==> src/rtl/clock_sequencer.sv <==
// Machine clock sequencer: divides clk_in into clk_out cycles of MICRO_PHASES
// microcode phases, with free-run, single-step and counted-burst operation.
module clock_sequencer #(
  parameter int INPUT_CLOCK_FREQUENCY_MHZ  = 50,
  parameter int OUTPUT_CLOCK_FREQUENCY_KHZ = 1,
  parameter int MICRO_PHASES               = 10,
  parameter int COUNT_WIDTH                = 8
) (
  input  logic                            clk_in,
  input  logic                            reset,
  input  logic                            stop,
  input  logic [1:0]                      mode,
  input  logic                            step,
  input  logic [COUNT_WIDTH-1:0]          burst_count,
  output logic                            clk_out,
  output logic                            microcode_clock,
  output logic [$clog2(MICRO_PHASES)-1:0] phase,
  output logic                            cycle_start,
  output logic                            cycle_end,
  output logic                            running,
  output logic [COUNT_WIDTH-1:0]          cycles_remaining
);

  localparam int DIVIDER       = INPUT_CLOCK_FREQUENCY_MHZ * 1000 / OUTPUT_CLOCK_FREQUENCY_KHZ;
  localparam int MICRO_DIVIDER = DIVIDER / MICRO_PHASES;
  localparam int SUB_W         = $clog2(MICRO_DIVIDER);
  localparam int PHASE_W       = $clog2(MICRO_PHASES);

  localparam logic [SUB_W-1:0]       SUB_LAST   = SUB_W'(MICRO_DIVIDER - 1);
  localparam logic [SUB_W-1:0]       SUB_HALF   = SUB_W'(MICRO_DIVIDER / 2);
  localparam logic [SUB_W-1:0]       SUB_ONE    = SUB_W'(1);
  localparam logic [PHASE_W-1:0]     PHASE_LAST = PHASE_W'(MICRO_PHASES - 1);
  localparam logic [PHASE_W-1:0]     PHASE_HALF = PHASE_W'(MICRO_PHASES / 2);
  localparam logic [PHASE_W-1:0]     PHASE_ONE  = PHASE_W'(1);
  localparam logic [COUNT_WIDTH-1:0] CNT_ONE    = COUNT_WIDTH'(1);

  if ((MICRO_PHASES < 2) || (MICRO_PHASES % 2 != 0) || (DIVIDER % MICRO_PHASES != 0) ||
      (MICRO_DIVIDER < 2) || (MICRO_DIVIDER % 2 != 0)) begin : g_bad_params
    $error("clock_sequencer: clock ratio does not split into even microcode phases");
  end

  typedef enum logic [1:0] {
    ST_IDLE = 2'd0,
    ST_RUN  = 2'd1,
    ST_STEP = 2'd2
  } state_t;

  state_t                   state_r, state_n;
  logic [SUB_W-1:0]         sub_r, sub_n;
  logic [PHASE_W-1:0]       phase_r, phase_n;
  logic [COUNT_WIDTH-1:0]   cycles_r, cycles_n;
  logic                     step_prev_r;
  logic                     step_edge_s;
  logic                     boundary_s;
  logic                     active_s;
  logic                     clk_out_r, micro_r, cycle_start_r, cycle_end_r, running_r;

  assign step_edge_s = step & ~step_prev_r;
  assign boundary_s  = (sub_r == SUB_LAST) && (phase_r == PHASE_LAST);
  assign active_s    = (state_n != ST_IDLE);

  // Next-state, counter advance and cycle-boundary decisions
  always_comb begin
    state_n  = state_r;
    sub_n    = sub_r;
    phase_n  = phase_r;
    cycles_n = cycles_r;
    case (state_r)
      ST_IDLE: begin
        sub_n    = '0;
        phase_n  = '0;
        cycles_n = '0;
        if (stop) begin
          state_n = ST_IDLE;
        end else if (mode == 2'b00) begin
          state_n = ST_RUN;
        end else if (mode == 2'b10) begin
          if (step_edge_s && (burst_count != '0)) begin
            state_n  = ST_STEP;
            cycles_n = burst_count;
          end else begin
            state_n = ST_IDLE;
          end
        end else if (step_edge_s) begin
          state_n  = ST_STEP;
          cycles_n = CNT_ONE;
        end else begin
          state_n = ST_IDLE;
        end
      end
      ST_RUN, ST_STEP: begin
        if (boundary_s) begin
          sub_n   = '0;
          phase_n = '0;
          if (state_r == ST_RUN) begin
            if (stop || (mode != 2'b00)) begin
              state_n = ST_IDLE;
            end else begin
              state_n = ST_RUN;
            end
          end else if (stop || (cycles_r <= CNT_ONE)) begin
            state_n  = ST_IDLE;
            cycles_n = '0;
          end else begin
            cycles_n = cycles_r - CNT_ONE;
          end
        end else if (sub_r == SUB_LAST) begin
          sub_n   = '0;
          phase_n = phase_r + PHASE_ONE;
        end else begin
          sub_n = sub_r + SUB_ONE;
        end
      end
      default: begin
        state_n  = ST_IDLE;
        sub_n    = '0;
        phase_n  = '0;
        cycles_n = '0;
      end
    endcase
  end

  // State, counters and outputs; every output comes straight from a flop
  always_ff @(posedge clk_in) begin
    step_prev_r <= step;
    if (reset) begin
      state_r       <= ST_IDLE;
      sub_r         <= '0;
      phase_r       <= '0;
      cycles_r      <= '0;
      clk_out_r     <= 1'b0;
      micro_r       <= 1'b0;
      cycle_start_r <= 1'b0;
      cycle_end_r   <= 1'b0;
      running_r     <= 1'b0;
    end else begin
      state_r       <= state_n;
      sub_r         <= sub_n;
      phase_r       <= phase_n;
      cycles_r      <= cycles_n;
      clk_out_r     <= active_s && (phase_n < PHASE_HALF);
      micro_r       <= active_s && (sub_n < SUB_HALF);
      cycle_start_r <= active_s && (sub_n == '0) && (phase_n == '0);
      cycle_end_r   <= active_s && (sub_n == SUB_LAST) && (phase_n == PHASE_LAST);
      running_r     <= active_s;
    end
  end

  assign clk_out          = clk_out_r;
  assign microcode_clock  = micro_r;
  assign phase            = phase_r;
  assign cycle_start      = cycle_start_r;
  assign cycle_end        = cycle_end_r;
  assign running          = running_r;
  assign cycles_remaining = cycles_r;

endmodule

==> config.mk <==
export PLATFORM = ihp-sg13g2
export DESIGN_NAME = clock_sequencer
export DESIGN_NICKNAME = d
export VERILOG_FILES = /design/src/rtl/clock_sequencer.sv
export SDC_FILE = /design/constraint.sdc
export NUM_CORES = 1
export LEC_CHECK = 0
export ABC_AREA = 1
export BUFFER_PORTS_ARGS = -buffer_cell sg13g2_buf_2
export CORE_UTILIZATION = 61
export CTS_CLUSTER_DIAMETER = 30
export CTS_CLUSTER_SIZE = 7
export DETAILED_ROUTE_END_ITERATION = 10
export GPL_TIMING_DRIVEN = 0
export PLACE_DENSITY = 0.86
export SKIP_LAST_GASP = 1
export SLEW_MARGIN = 20
export SYNTH_ARGS = -nofsm -noshare
export SYNTH_HDL_FRONTEND = slang
export SYNTH_SLANG_ARGS = --single-unit
==> constraint.sdc <==
create_clock -name clk_in -period 3.2 [get_ports clk_in]
set_input_delay 0.64 -clock clk_in [delete_from_list [all_inputs] [get_ports clk_in]]
set_output_delay 0.64 -clock clk_in [all_outputs]
set_load 0.02 [all_outputs]
Word-level counts from Yosys, hierarchy flattened. Index checks and enable logic that the tools add are counted.

Flip-flop bits (word level): 33. Latch bits: 0. RAM bits: 0. Memory bits (read-only): 0. Bits of input ports: 14. Output and inout port bits: 17. Word-level logic and storage cells: 71. Memories kept: 0.

$add $sub $neg: 3. $mul: 0. Divide/modulo/power cells: 0. Order comparisons: 3. Equality and inequality tests: 9. Shift-type cells: 0. Muxes and demuxes: 25. Bitwise gates (word level): 2. Reductions and logical operators: 19.

Operators by type and width (number): 8-bit 2-to-1 mux (7); 13-bit 2-to-1 mux (3); 13-bit equality test (second input constant) (2); 2-bit 2-to-1 mux (8); 8-bit one-hot mux with 2 select lines (1); 13-bit by 1-bit adder with 13-bit output (second input constant) (1); 13-bit zero test (1); 13-bit by 12-bit less-than comparator with 1-bit output (second input constant) (1); 4-bit 2-to-1 mux (3); 4-bit equality test (second input constant) (2); 8-bit by 1-bit less-or-equal comparator with 1-bit output (second input constant) (1); 1-bit logical AND (8); 8-bit nonzero test (1); 8-bit by 1-bit subtractor with 8-bit output (second input constant) (1); 4-bit by 1-bit adder with 4-bit output (second input constant) (1); 2-bit equality test (second input constant) (2); 2-bit zero test (2); 4-bit zero test (1); 4-bit by 3-bit less-than comparator with 1-bit output (second input constant) (1); 2-bit != test (second input constant) (2); 2-bit one-hot mux with 2 select lines (1); 2-bit nonzero test (2); 2-bit by 1-bit equality test with 1-bit output (second input constant) (1); 1-bit logical OR (2); 5 further kinds (6).

Logic depth before layout (Yosys ltp). Gate-level depths: netlist of run 1.

Depth in word-level cells: 11. Gate-level depth with buffers: 15. Depth with buffers taken out: 15.

Worst setup path after synthesis of run 1. No wires, ideal clock.

Path kind: input to register. Start: in stop. End: reg cycles_r[5] (netlist: cycles_remaining[5]). Library setup time: 124 ps. Arrival: 1327 ps. Required time: 3076 ps. Setup slack: 1749 ps. Stages: 5. Buffers on the path: 0. Path through: nor3_1 inv_1 nor4_1 a22oi_1 a21oi_1.

Cells in the longest elaborated chain, start to end: 5. Elaborated cells on any way between the ends: 6. Those cells by class: mux (5); reduce/logical (1).

Ends and longest elaborated chain: from (decl) (line 11) `input logic stop,`; 1-bit logical OR (line 101) `end else if (stop || (cycles_r <= CNT_ONE)) begin`; 8-bit 2-to-1 mux (line 101); 8-bit 2-to-1 mux (line 95) `if (state_r == ST_RUN) begin`; 8-bit 2-to-1 mux (line 92) `if (boundary_s) begin`; 8-bit one-hot mux with 2 select lines * (line 68) `case (state_r)`; to (signal assigned) (line 140) `cycles_r <= cycles_n;`; to (decl) (line 51) `logic [COUNT_WIDTH-1:0] cycles_r, cycles_n;`.

Mark *: on every way between the ends. The rest lies on a longest branch, timed or not. The select of a mux whose other input is x is not followed. A chain may end at the register's enable or synchronous reset.

Worst setup path in the final report of run 1.
Start: reg sub_r[0]. End: reg cycles_r[5] (netlist: cycles_remaining[5]).

Cells in the longest elaborated chain, start to end: 4.

Ends and longest elaborated chain: from (decl) (line 49) `logic [SUB_W-1:0] sub_r, sub_n;`; from (signal assigned) (line 138) `sub_r <= sub_n;`; 13-bit equality test (line 59) `assign boundary_s = (sub_r == SUB_LAST) && (phase_r == PHASE_LAST);`; 1-bit logical AND (line 59); 2-bit != test (no source line); 2-bit AND reduction (no source line).

Every way passes these cells.

==> summary.txt, run 1 <==
Run status
  – Status: finished, final reports clean

Place
  – Gp weighted congestion: about 0.47
  – Port Buf Inserts: 30
  – Placed Cells: 324
  – DP Area: between 0.004 and 0.005 mm^2
  – Dpl ws: about 1.5 ns
  – HPWL after detailed placement: approximately 5100 um

Worst hold path
  – Hold Crit Class: reg -> reg
  – Hold endpoint: sub_r[8]
  – Hold path start: sub_r[8]
  – Worst Hold Depth: 2

Pwr
  – Leak Pwr: 93.61 nW
  – Pint: between 0.7 and 0.8 mW
  – Pwr/cell area: around 220 mW/mm^2
  – Clk pwr share: between 20% and 30%
  – P_sw: approximately 0.17 mW
  – Tot Pwr: roughly 0.90 mW
  – Worst IR drop on VDD: 0.001308 V
  – Comb pwr share: between 10% and 20%
  – Sequential share of power: approximately two thirds
  – Net switching share of the total power: 19.35%

STA
  – Finish-stage setup viols: 0
  – Max-fanout violation count: 0
  – Worst slew pin tran: 0.5556 ns
  – Setup tns final: 0 ns
  – Fmax: approximately 570 MHz
  – Final period util: a little over half
  – Clock skew: approximately 0.0064 ns
  – Worst hold slack: ~0.32 ns
  – Final Hold Vio Count: 0
  – Fin crit period: roughly 1.7 ns
  – Normalized max-slew margin: approximately 78%
  – Max Slew Vio Count: 0
  – Worst setup margin: between 1 and 1.5 ns
  – Unrepaired setup endpoints after global routing: no

Finish
  – Final Core Density: about 80%
  – Layout filler cell count: 247
  – Finished Layout Cells: 340
  – Post-route cell area: ~0.0042 mm^2
  – Ant. Diodes: 0
  – Share of layout cells above drive strength 1: a little over an eighth
  – Layout area overhead: 20.44%
  – Leading cell type in the layout, fill and taps excluded: nor2_1
  – Most frequent cells in the layout: nor2_1, inv_1, nand2_1
  – Nets@finish: 349

Critical path
  – Max stage delay cell, worst path: dfrbpq_1
  – CP Data Required Time: approximately 3.3 ns
  – R2R Path End: cycles_remaining[5]
  – Critical path startpoint category: flip-flop
  – Crit path DAT: 1.84 ns
  – Reg-to-Reg Start: sub_r[0]
  – Setup CP Type: reg -> reg
  – Cells on worst reg2reg path: 12
  – Cell family with most CP delay: simple AND/OR/NAND/NOR gates
  – Worst setup EP type: flip-flop
  – CP max stage delay: 0.23 ns
  – CP bufs+invs: 2
  – CP Max Fanout: 8
  – R2R setup slack: 1.45 ns
  – Cell breakdown of the critical path: nand2_1 > nor2_1 > nand2_1 > nor2_1 > nand2_1 > nor2b_1 > nor2_1 > nor2_2 > buf_2 > buf_1 > o21ai_1 > a21oi_1

Clock network
  – Clock Tree Root: buf_4
  – Post-CTS Setup Bufs: 0
  – CTS tree: built
  – Clock buffer depth: 2
  – Hold_buf cts: 0
  – Resized Gates After CTS: 0
  – Clock-pin slew on the worst setup and hold paths: 0.04 ns
  – CTS buffer count: 9
  – H-tree depth: 3
  – Clk sink count: 33
  – Worst skew pair latency: around 0.22 ns

Logic synthesis
  – Top-area cell type share of the netlist area: between 40% and 50%
  – Yosys top cell by area: dfrbpq_1
  – Yosys warning total: 1
  – Complex-gate fraction of the synthesized area: between 10% and 20%
  – Top cells by area, synth: dfrbpq_1, nor2_1, nand2_1
  – Main combinational cell family by area after synthesis: simple AND/OR/NAND/NOR gates
  – Synth Flop Type: dfrbpq_1
  – Mux contribution to synthesized area: 0%
  – Mapped Cells: 257
  – Synth unique cells: 25
  – Flop and latch count out of synthesis: 33
  – Post-synthesis simple-gate area fraction: 34.03%
  – Post-synthesis instance area: 0.003471 mm^2
  – Sequential element share of the synthesized area: between 40% and 50%
  – Syn_area_per_cell: about 14 um^2
  – Xor/xnor share of the synthesized area: 2.509%

Route
  – Via-per-instance ratio: around 5.3
  – WL per Instance: around 19 um
  – Initial DRT Pass Iterations: 4
  – Vias: approximately 1.8k
  – Drt drc: 0
  – Final ANT Viol Nets: 0
  – Routed wire length: ~6400 um
  – Drt initial violations: 87

Floorplanning
  – Die footprint: 0.01219 mm^2
  – I/O Pins: 31
  – Die Height: ~110 um
  – Row count: 19
  – Core Region: about 0.0054 mm^2
  – Number of well taps: 0
  – Die Wd: 110.4 um
  – Initial Utilization: between 60% and 70%

Global routing
  – Largest net degree at the start of global routing: 9
  – Gr usage total: 7.958%
  – Vias in the first global route: about 1.9k
  – Total gr overflow: 0
  – First-pass GRT wire length: between 10000 and 15000 um
  – Initial antenna violation count: 0

Flow run
  – MaxCap Viol Count: 0
[synthesized netlist by cell type, drive strengths merged (3+ instances only)]
cell    instances
a21oi          16
and2            4
nor4            4
nor3           10
dfrbpq         33
nor2b          12
nand2          39
nand2b          3
buf             3
nand3          15
inv            31
nor2           49
a22oi           6
o21ai          18
nand3b          3
xnor2           5
nand4           3
[power by group through the flow]
stage	Clock, mW	Combinational (mW)	Sequential [mW]
finish	0.211	0.101	0.588
global route	0.236	0.113	0.589
CTS	0.215	0.101	0.588
detailed placement	0	0.0998	0.595
global placement	0	0.0951	0.594
floorplan	0	0.0590	0.600
[layout make-up]
type | instances | area [um^2] | area share (%)
Inverter | 31 | 168.7 | 4.036
Buffer | 3 | 23.59 | 0.5642
Clock buffer | 9 | 130.6 | 3.125
Timing Repair Buffer | 35 | 308.4 | 7.378
Clock inverter | 7 | 38.10 | 0.9115
Sequential cell | 33 | 1617 | 38.67
Multi-Input combinational cell | 189 | 1655 | 39.58
Tie cell | 33 | 239.5 | 5.729
[worst min-delay path: cells and delay by family, from the launching register on]
| family | cells | cell delay, ns |
|---|---|---|
| simple gates | 2 | 0.10 |
| flops | 1 | 0.19 |
[logic make-up after synthesis]
| logic type | after synthesis |
|---|---|
| simple gates | 142 |
| flops | 33 |
| other cells | 1 |
| buf+inv | 34 |
| xor+xnor | 6 |
| compound gates | 41 |
[worst max path at each step]
stage	startpoint	end	slack [ns]	cells past startpoint
after floorplan	stop	cycles_remaining[5]	1.75	5
after global placement	stop	cycles_remaining[2]	1.49	6
after detailed placement	stop	cycles_remaining[7]	1.46	6
after CTS	sub_r[0]	cycles_remaining[6]	1.47	12
after global routing	sub_r[0]	cycles_remaining[0]	1.16	12
final	sub_r[0]	cycles_remaining[5]	1.45	12
[per-layer routing]
layer / wire, um / vias up / global-route usage, %
Metal4: 145 / 0 / 0.1584
Metal2: 3541 / 789 / 20.67
Metal5: 0 / - / 0
Metal1: - / 994 / -
Metal3: 2678 / 26 / 12.14
[flip-flops by register name (all words and copies together) (netlist names)]
register and cells:
running 1, microcode_clock 1, clk_out 1, cycle_start 1
cycles_remaining 8, phase 4, step_prev_r 1, cycle_end 1
state_r 2, sub_r 13
No activity file was read; power rests on OpenSTA's default activity.
==> run 2, diff against run 1 <==
--- a/config.mk
+++ b/config.mk
@@ -5,14 +5,14 @@
 export SDC_FILE = /design/constraint.sdc
 export NUM_CORES = 1
 export LEC_CHECK = 0
-export ABC_AREA = 1
+export ABC_AREA = 0
 export BUFFER_PORTS_ARGS = -buffer_cell sg13g2_buf_2
-export CORE_UTILIZATION = 61
+export CORE_UTILIZATION = 57
 export CTS_CLUSTER_DIAMETER = 30
 export CTS_CLUSTER_SIZE = 7
 export DETAILED_ROUTE_END_ITERATION = 10
 export GPL_TIMING_DRIVEN = 0
-export PLACE_DENSITY = 0.86
+export PLACE_DENSITY = 0.81
 export SKIP_LAST_GASP = 1
 export SLEW_MARGIN = 20
 export SYNTH_ARGS = -nofsm -noshare
==> constraint.sdc (replaced) <==
create_clock -name clk_in -period 1.7 [get_ports clk_in]
set_input_delay 0.34 -clock clk_in [delete_from_list [all_inputs] [get_ports clk_in]]
set_output_delay 0.34 -clock clk_in [all_outputs]
set_load 0.02 [all_outputs]
==> summary.txt, run 2 <==
Run status
  – Status: finished, final reports clean

Place
  – HPWL after detailed placement: about 5400 um
  – Port Buf Inserts: 30
  – Dpl ws: about 0.086 ns
  – Gp weighted congestion: about 0.45

Global routing
  – Initial antenna violation count: 0
  – Metal2 Use GR: between 20% and 30%
  – First-pass GRT wire length: 10940 um
  – Largest net degree at the start of global routing: 9
  – Metal3 Track Usage GR: a little under an eighth
  – Total gr overflow: 0
  – Metal4 Use GR: 0%
  – Gr usage total: just under 8%
  – Busiest grt layer: Metal2
  – Vias in the first global route: 1847

Floorplanning
  – Die Wd: 113.7 um
  – Die footprint: 0.01293 mm^2
  – I/O Pins: 31
  – Core Region: a little under 0.006 mm^2
  – Row count: 20
  – Number of well taps: 0
  – Initial Utilization: 59.72%
  – Die Height: 113.7 um

Logic synthesis
  – Top cells by area, synth: dfrbpq_1, nor2_1, a21oi_1
  – Main combinational cell family by area after synthesis: simple AND/OR/NAND/NOR gates
  – Post-synthesis simple-gate area fraction: 30.87%
  – Synth Flop Type: dfrbpq_1
  – Yosys warning total: 1
  – Xor/xnor share of the synthesized area: roughly 6.6%
  – Flop and latch count out of synthesis: 33
  – Post-synthesis instance area: ~0.0035 mm^2
  – Complex-gate fraction of the synthesized area: about an eighth
  – Mux contribution to synthesized area: less than 1%
  – Synth top cells by count: nor2_1, dfrbpq_1, a21oi_1, nand2_1, nor3_1
  – Top-area cell type share of the netlist area: a little under half
  – Yosys top cell by area: dfrbpq_1
  – Synth unique cells: 28
  – Most common cell in the netlist: nor2_1
  – Syn_area_per_cell: 15.16 um^2
  – Sequential element share of the synthesized area: 45.77%
  – Mapped Cells: between 200 and 250

STA
  – Finish-stage setup viols: 0
  – Final Hold Vio Count: 0
  – Max-fanout violation count: 0
  – Normalized max-slew margin: between 80% and 90%
  – Worst slew pin tran: ~0.33 ns
  – Max Slew Vio Count: 0
  – Worst setup margin: 0.09435 ns
  – Fmax: approximately 620 MHz
  – Unrepaired setup endpoints after global routing: no
  – Setup tns final: 0 ns
  – Clock skew: between 0.005 and 0.006 ns
  – Fin crit period: approximately 1.6 ns
  – Final period util: 94.45%

Critical path
  – Crit path DAT: ~1.7 ns
  – CP Max Fanout: 8
  – Max stage delay cell, worst path: dfrbpq_1
  – CP max stage delay: between 0.2 and 0.25 ns
  – Cell family with most CP delay: simple AND/OR/NAND/NOR gates
  – CP bufs+invs: 3
  – CP Data Required Time: 1.80 ns
  – R2R setup slack: between 0.09 and 0.1 ns
  – Cell breakdown of the critical path: nand2_1 > nor4_2 > nand4_1 > a21o_1 > buf_2 > buf_4 > buf_2 > o21ai_1 > a21oi_1
  – Setup CP Type: reg -> reg
  – Top cell by count, worst path: buf_2
  – Worst setup EP type: flip-flop
  – Critical path startpoint category: flip-flop

Clock network
  – CTS buffer count: 9
  – Clock Tree Root: buf_4
  – Worst skew pair latency: roughly 0.22 ns
  – CTS tree: built
  – Clock-pin slew on the worst setup and hold paths: roughly 0.04 ns
  – H-tree depth: 3
  – Hold_buf cts: 0
  – Clock buffer depth: 2
  – Clk sink count: 33

Pwr
  – Leak Pwr: 119.4 nW
  – Pwr/cell area: approximately 380 mW/mm^2
  – Worst IR drop on VDD: 0.003234 V

Finish
  – Layout area overhead: 20.44%
  – Max FFs per register: 13
  – Leading cell type in the layout, fill and taps excluded: nor2_1
  – Share of layout cells above drive strength 1: roughly 15%
  – Nets@finish: 326
  – Ant. Diodes: 0
  – Most frequent cells in the layout: nor2_1, tiehi, buf_2, dfrbpq_1, a21oi_1
  – Biggest register: sub_r

Route
  – WL per Instance: approximately 22 um
  – Initial DRT Pass Iterations: 4
  – Final ANT Viol Nets: 0
  – Drt drc: 0
  – Drt initial violations: 115
  – Vias: 1839
  – Via-per-instance ratio: roughly 5.8
  – Routed wire length: 6933 um

Worst hold path
  – Hold Crit Class: in -> reg

Flow run
  – MaxCap Viol Count: 0
## run 2: changes by cell type after synthesis, moves of 7 or more
cell      previous run  this run
nand2b_1             3        10
or2_1                0         9
nor2b_1             11         2
inv_1               31         8
nand2_1             38        17
nor2_1              47        35
nand3_1             15         7
## run 2: cells by family after synthesis
family,count (synthesis)
muxes,1
xor gates and xnor gates,16
DFF,33
AOI/OAI and AO/OA,46
and+or+nand+nor,121
buffers and inverters,15
other,1
## run 2: timing repair
item                                    CTS  global route
endpoints found under the setup margin    0             7
setup buffers                             0             2
gates resized for setup                   0             3
## run 2: power breakdown
group,switching (mW),internal [mW]
clock,0.191,0.206
combinational,0.0886,0.0526
sequential,0.0114,1.08
## run 2: layer usage
layer	part of all wire [%]	wire, um	up-vias
Metal2	52	3627	797
Metal3	42	2884	73
Metal1	-	-	967
Metal4	5.6	385	2
Metal5	0.52	36	-
## run 2: final cells by class
type	instances	area, um^2
inverter	8	43.55
clock buffer	9	130.6
sequential	33	1618
timing repair buffer	36	317.5
clock inverter	7	38.10
multi-input combinational	184	1807
fill	297	1660
buffer	7	59.88
tie	33	239.5
## run 2: worst reg2reg max path, stage by stage (launching register included)
cell and delay (ns):
dfrbpq_1 0.23, nand2_1 0.15, nor4_2 0.21, nand4_1 0.21
a21o_1 0.16, buf_2 0.10, buf_4 0.09, buf_2 0.12
o21ai_1 0.12, a21oi_1 0.08
## run 2: through the flow
step / area, um^2 / power [mW] / hold slack, ns / instances / util, %
global route: 4255 / 1.696 / 0.1914 / 317 / 71.93
floorplan: 3765 / 1.183 / 0.3027 / 265 / -
CTS: 4235 / 1.637 / 0.2120 / 315 / 71.60
finish: 4255 / 1.628 / 0.2213 / 317 / 71.93
global placement: 4037 / 1.229 / 0.3250 / 295 / 68.25
detailed placement: 4066 / 1.240 / 0.3254 / 299 / 68.74
## run 2: final timing paths
path                            start                   to  depth (start not counted)
setup / recovery             sub_r[8]  cycles_remaining[4]                          9
hold / removal                   step          step_prev_r                          1
setup reg to reg             sub_r[8]  cycles_remaining[4]                          9
hold reg to reg   cycles_remaining[6]  cycles_remaining[6]                          2
==> run 3, diff against run 2 <==
--- a/config.mk
+++ b/config.mk
@@ -7,12 +7,12 @@
 export LEC_CHECK = 0
 export ABC_AREA = 0
 export BUFFER_PORTS_ARGS = -buffer_cell sg13g2_buf_2
-export CORE_UTILIZATION = 57
+export CORE_UTILIZATION = 62
 export CTS_CLUSTER_DIAMETER = 30
 export CTS_CLUSTER_SIZE = 7
 export DETAILED_ROUTE_END_ITERATION = 10
 export GPL_TIMING_DRIVEN = 0
-export PLACE_DENSITY = 0.81
+export PLACE_DENSITY = 0.87
 export SKIP_LAST_GASP = 1
 export SLEW_MARGIN = 20
 export SYNTH_ARGS = -nofsm -noshare
==> constraint.sdc (replaced) <==
create_clock -name clk_in -period 1.9 [get_ports clk_in]
set_input_delay 0.38 -clock clk_in [delete_from_list [all_inputs] [get_ports clk_in]]
set_output_delay 0.38 -clock clk_in [all_outputs]
set_load 0.02 [all_outputs]
==> summary.txt, run 3 (same netlist as run 2, synthesis figures left out) <==
Floorplanning
  – Die Height: 110.5 um
  – Initial Utilization: about two thirds
  – Die footprint: around 0.012 mm^2
  – I/O Pins: 31
  – Row count: 19
  – Die Wd: approximately 110 um
  – Core Region: 0.005378 mm^2
  – Number of well taps: 0

Route
  – Final ANT Viol Nets: 0
  – DRT Metal2 WL: about 3500 um
  – Highest routed metal layer: Metal4
  – Initial DRT Pass Iterations: 4
  – WL Metal4: 230 um
  – Routed wire length: roughly 6700 um
  – Drt initial violations: approximately 130
  – Vias: about 1.9k
  – Drt drc: 0
  – Via-per-instance ratio: around 5.9
  – Metal3 Wirelength: between 2000 and 3000 um
  – WL per Instance: 21.20 um

Clock network
  – Clock-pin slew on the worst setup and hold paths: 0.04 ns
  – CTS tree: built
  – Clock buffer depth: 2
  – Post-CTS Setup Bufs: 0
  – CTS buffer count: 9
  – Resized Gates After CTS: 0
  – Clock Tree Root: buf_4
  – Hold_buf cts: 0
  – Clk sink count: 33
  – Worst skew pair latency: ~0.22 ns
  – H-tree depth: 3

Place
  – Gp weighted congestion: between 0.4 and 0.5
  – Placed Cells: approximately 300
  – HPWL after detailed placement: around 5200 um
  – Port Buf Inserts: 30

STA
  – Worst slew pin tran: about 0.36 ns
  – Fmax: a little over 600 MHz
  – Setup tns final: 0 ns
  – Unrepaired setup endpoints after global routing: no
  – Fin crit period: 1.631 ns
  – Max Slew Vio Count: 0
  – Worst hold slack: 0.2477 ns
  – Normalized max-slew margin: between 80% and 90%
  – Clock skew: roughly 0.0076 ns
  – Max-fanout violation count: 0
  – Final Hold Vio Count: 0
  – Finish-stage setup viols: 0
  – Final period util: 85.85%

Finish
  – Layout area overhead: 19.88%
  – Max FFs per register: 13
  – Nets@finish: around 320
  – Finished Layout Cells: 315
  – Most frequent cells in the layout: nor2_1, dfrbpq_1, tiehi
  – Ant. Diodes: 0
  – Share of layout cells above drive strength 1: between 10% and 20%
  – Biggest register: sub_r
  – Leading cell type in the layout, fill and taps excluded: nor2_1

Worst hold path
  – Hold Crit Class: in -> reg

Critical path
  – CP bufs+invs: 3
  – CP Data Required Time: about 2.0 ns
  – Cell breakdown of the critical path: nand2b_1 > nor4_2 > nand4_1 > a21o_1 > buf_2 > buf_4 > buf_1 > and2_1 > nor3_1
  – CP max stage delay: roughly 0.26 ns
  – Max stage delay cell, worst path: dfrbpq_1
  – Crit path DAT: 1.72 ns
  – CP Max Fanout: 8
  – Cell family with most CP delay: simple AND/OR/NAND/NOR gates
  – Worst setup EP type: flip-flop
  – Setup CP Type: reg -> reg
  – Critical path startpoint category: flip-flop

Pwr
  – Tot Pwr: 1.461 mW
  – Worst IR drop on VDD: around 0.0027 V
  – Pwr/cell area: ~340 mW/mm^2
  – Leak Pwr: between 80 and 90 nW

Global routing
  – Initial antenna violation count: 0
  – Gr usage total: around 8.0%
  – Vias in the first global route: between 1.5k and 2k
  – First-pass GRT wire length: ~11000 um
  – Total gr overflow: 0
  – Largest net degree at the start of global routing: 9

Flow run
  – MaxCap Viol Count: 0

Run status
  – Status: finished, final reports clean
[run 3: per-stage QoR]
stage / setup WS, ns / util, % / area, um^2
after floorplan: 0.5837 / - / 3765
after global placement: 0.3855 / 75.07 / 4037
after detailed placement: 0.3038 / 75.61 / 4066
after CTS: 0.2898 / 78.74 / 4235
after global routing: 0.1749 / 78.74 / 4235
final: 0.2688 / 78.74 / 4235
[run 3: worst paths after layout]
| kind | from | end | slack (ns) | cells after the start |
|---|---|---|---|---|
| max | sub_r[7] | cycles_remaining[0] | 0.27 | 9 |
| min | step | step_prev_r | 0.25 | 1 |
| max reg2reg | sub_r[7] | cycles_remaining[0] | 0.27 | 9 |
| min reg2reg | cycles_remaining[6] | cycles_remaining[6] | 0.33 | 2 |
[run 3: power breakdown]
group | switching (mW) | internal [mW] | total (mW)
logic | 0.0774 | 0.0463 | 0.124
clock network | 0.178 | 0.184 | 0.362
registers | 0.0104 | 0.964 | 0.975
total | 0.266 | 1.19 | 1.46
[run 3: layout make-up]
class,count,area [um^2]
Multi-Input combinational cell,184,1805
Sequential cell,33,1617
Fill cell,252,1143
Timing Repair Buffer,34,301.2
Tie cell,33,239.5
Clock buffer,9,130.6
Buffer,7,59.88
Inverter,8,43.55
Clock inverter,7,38.10
[run 3: layer usage]
layer,vias up,GRT usage (%)
Metal1,963,-
Metal2,839,20.94
Metal3,52,12.14
Metal4,0,0.1584
Metal5,-,0
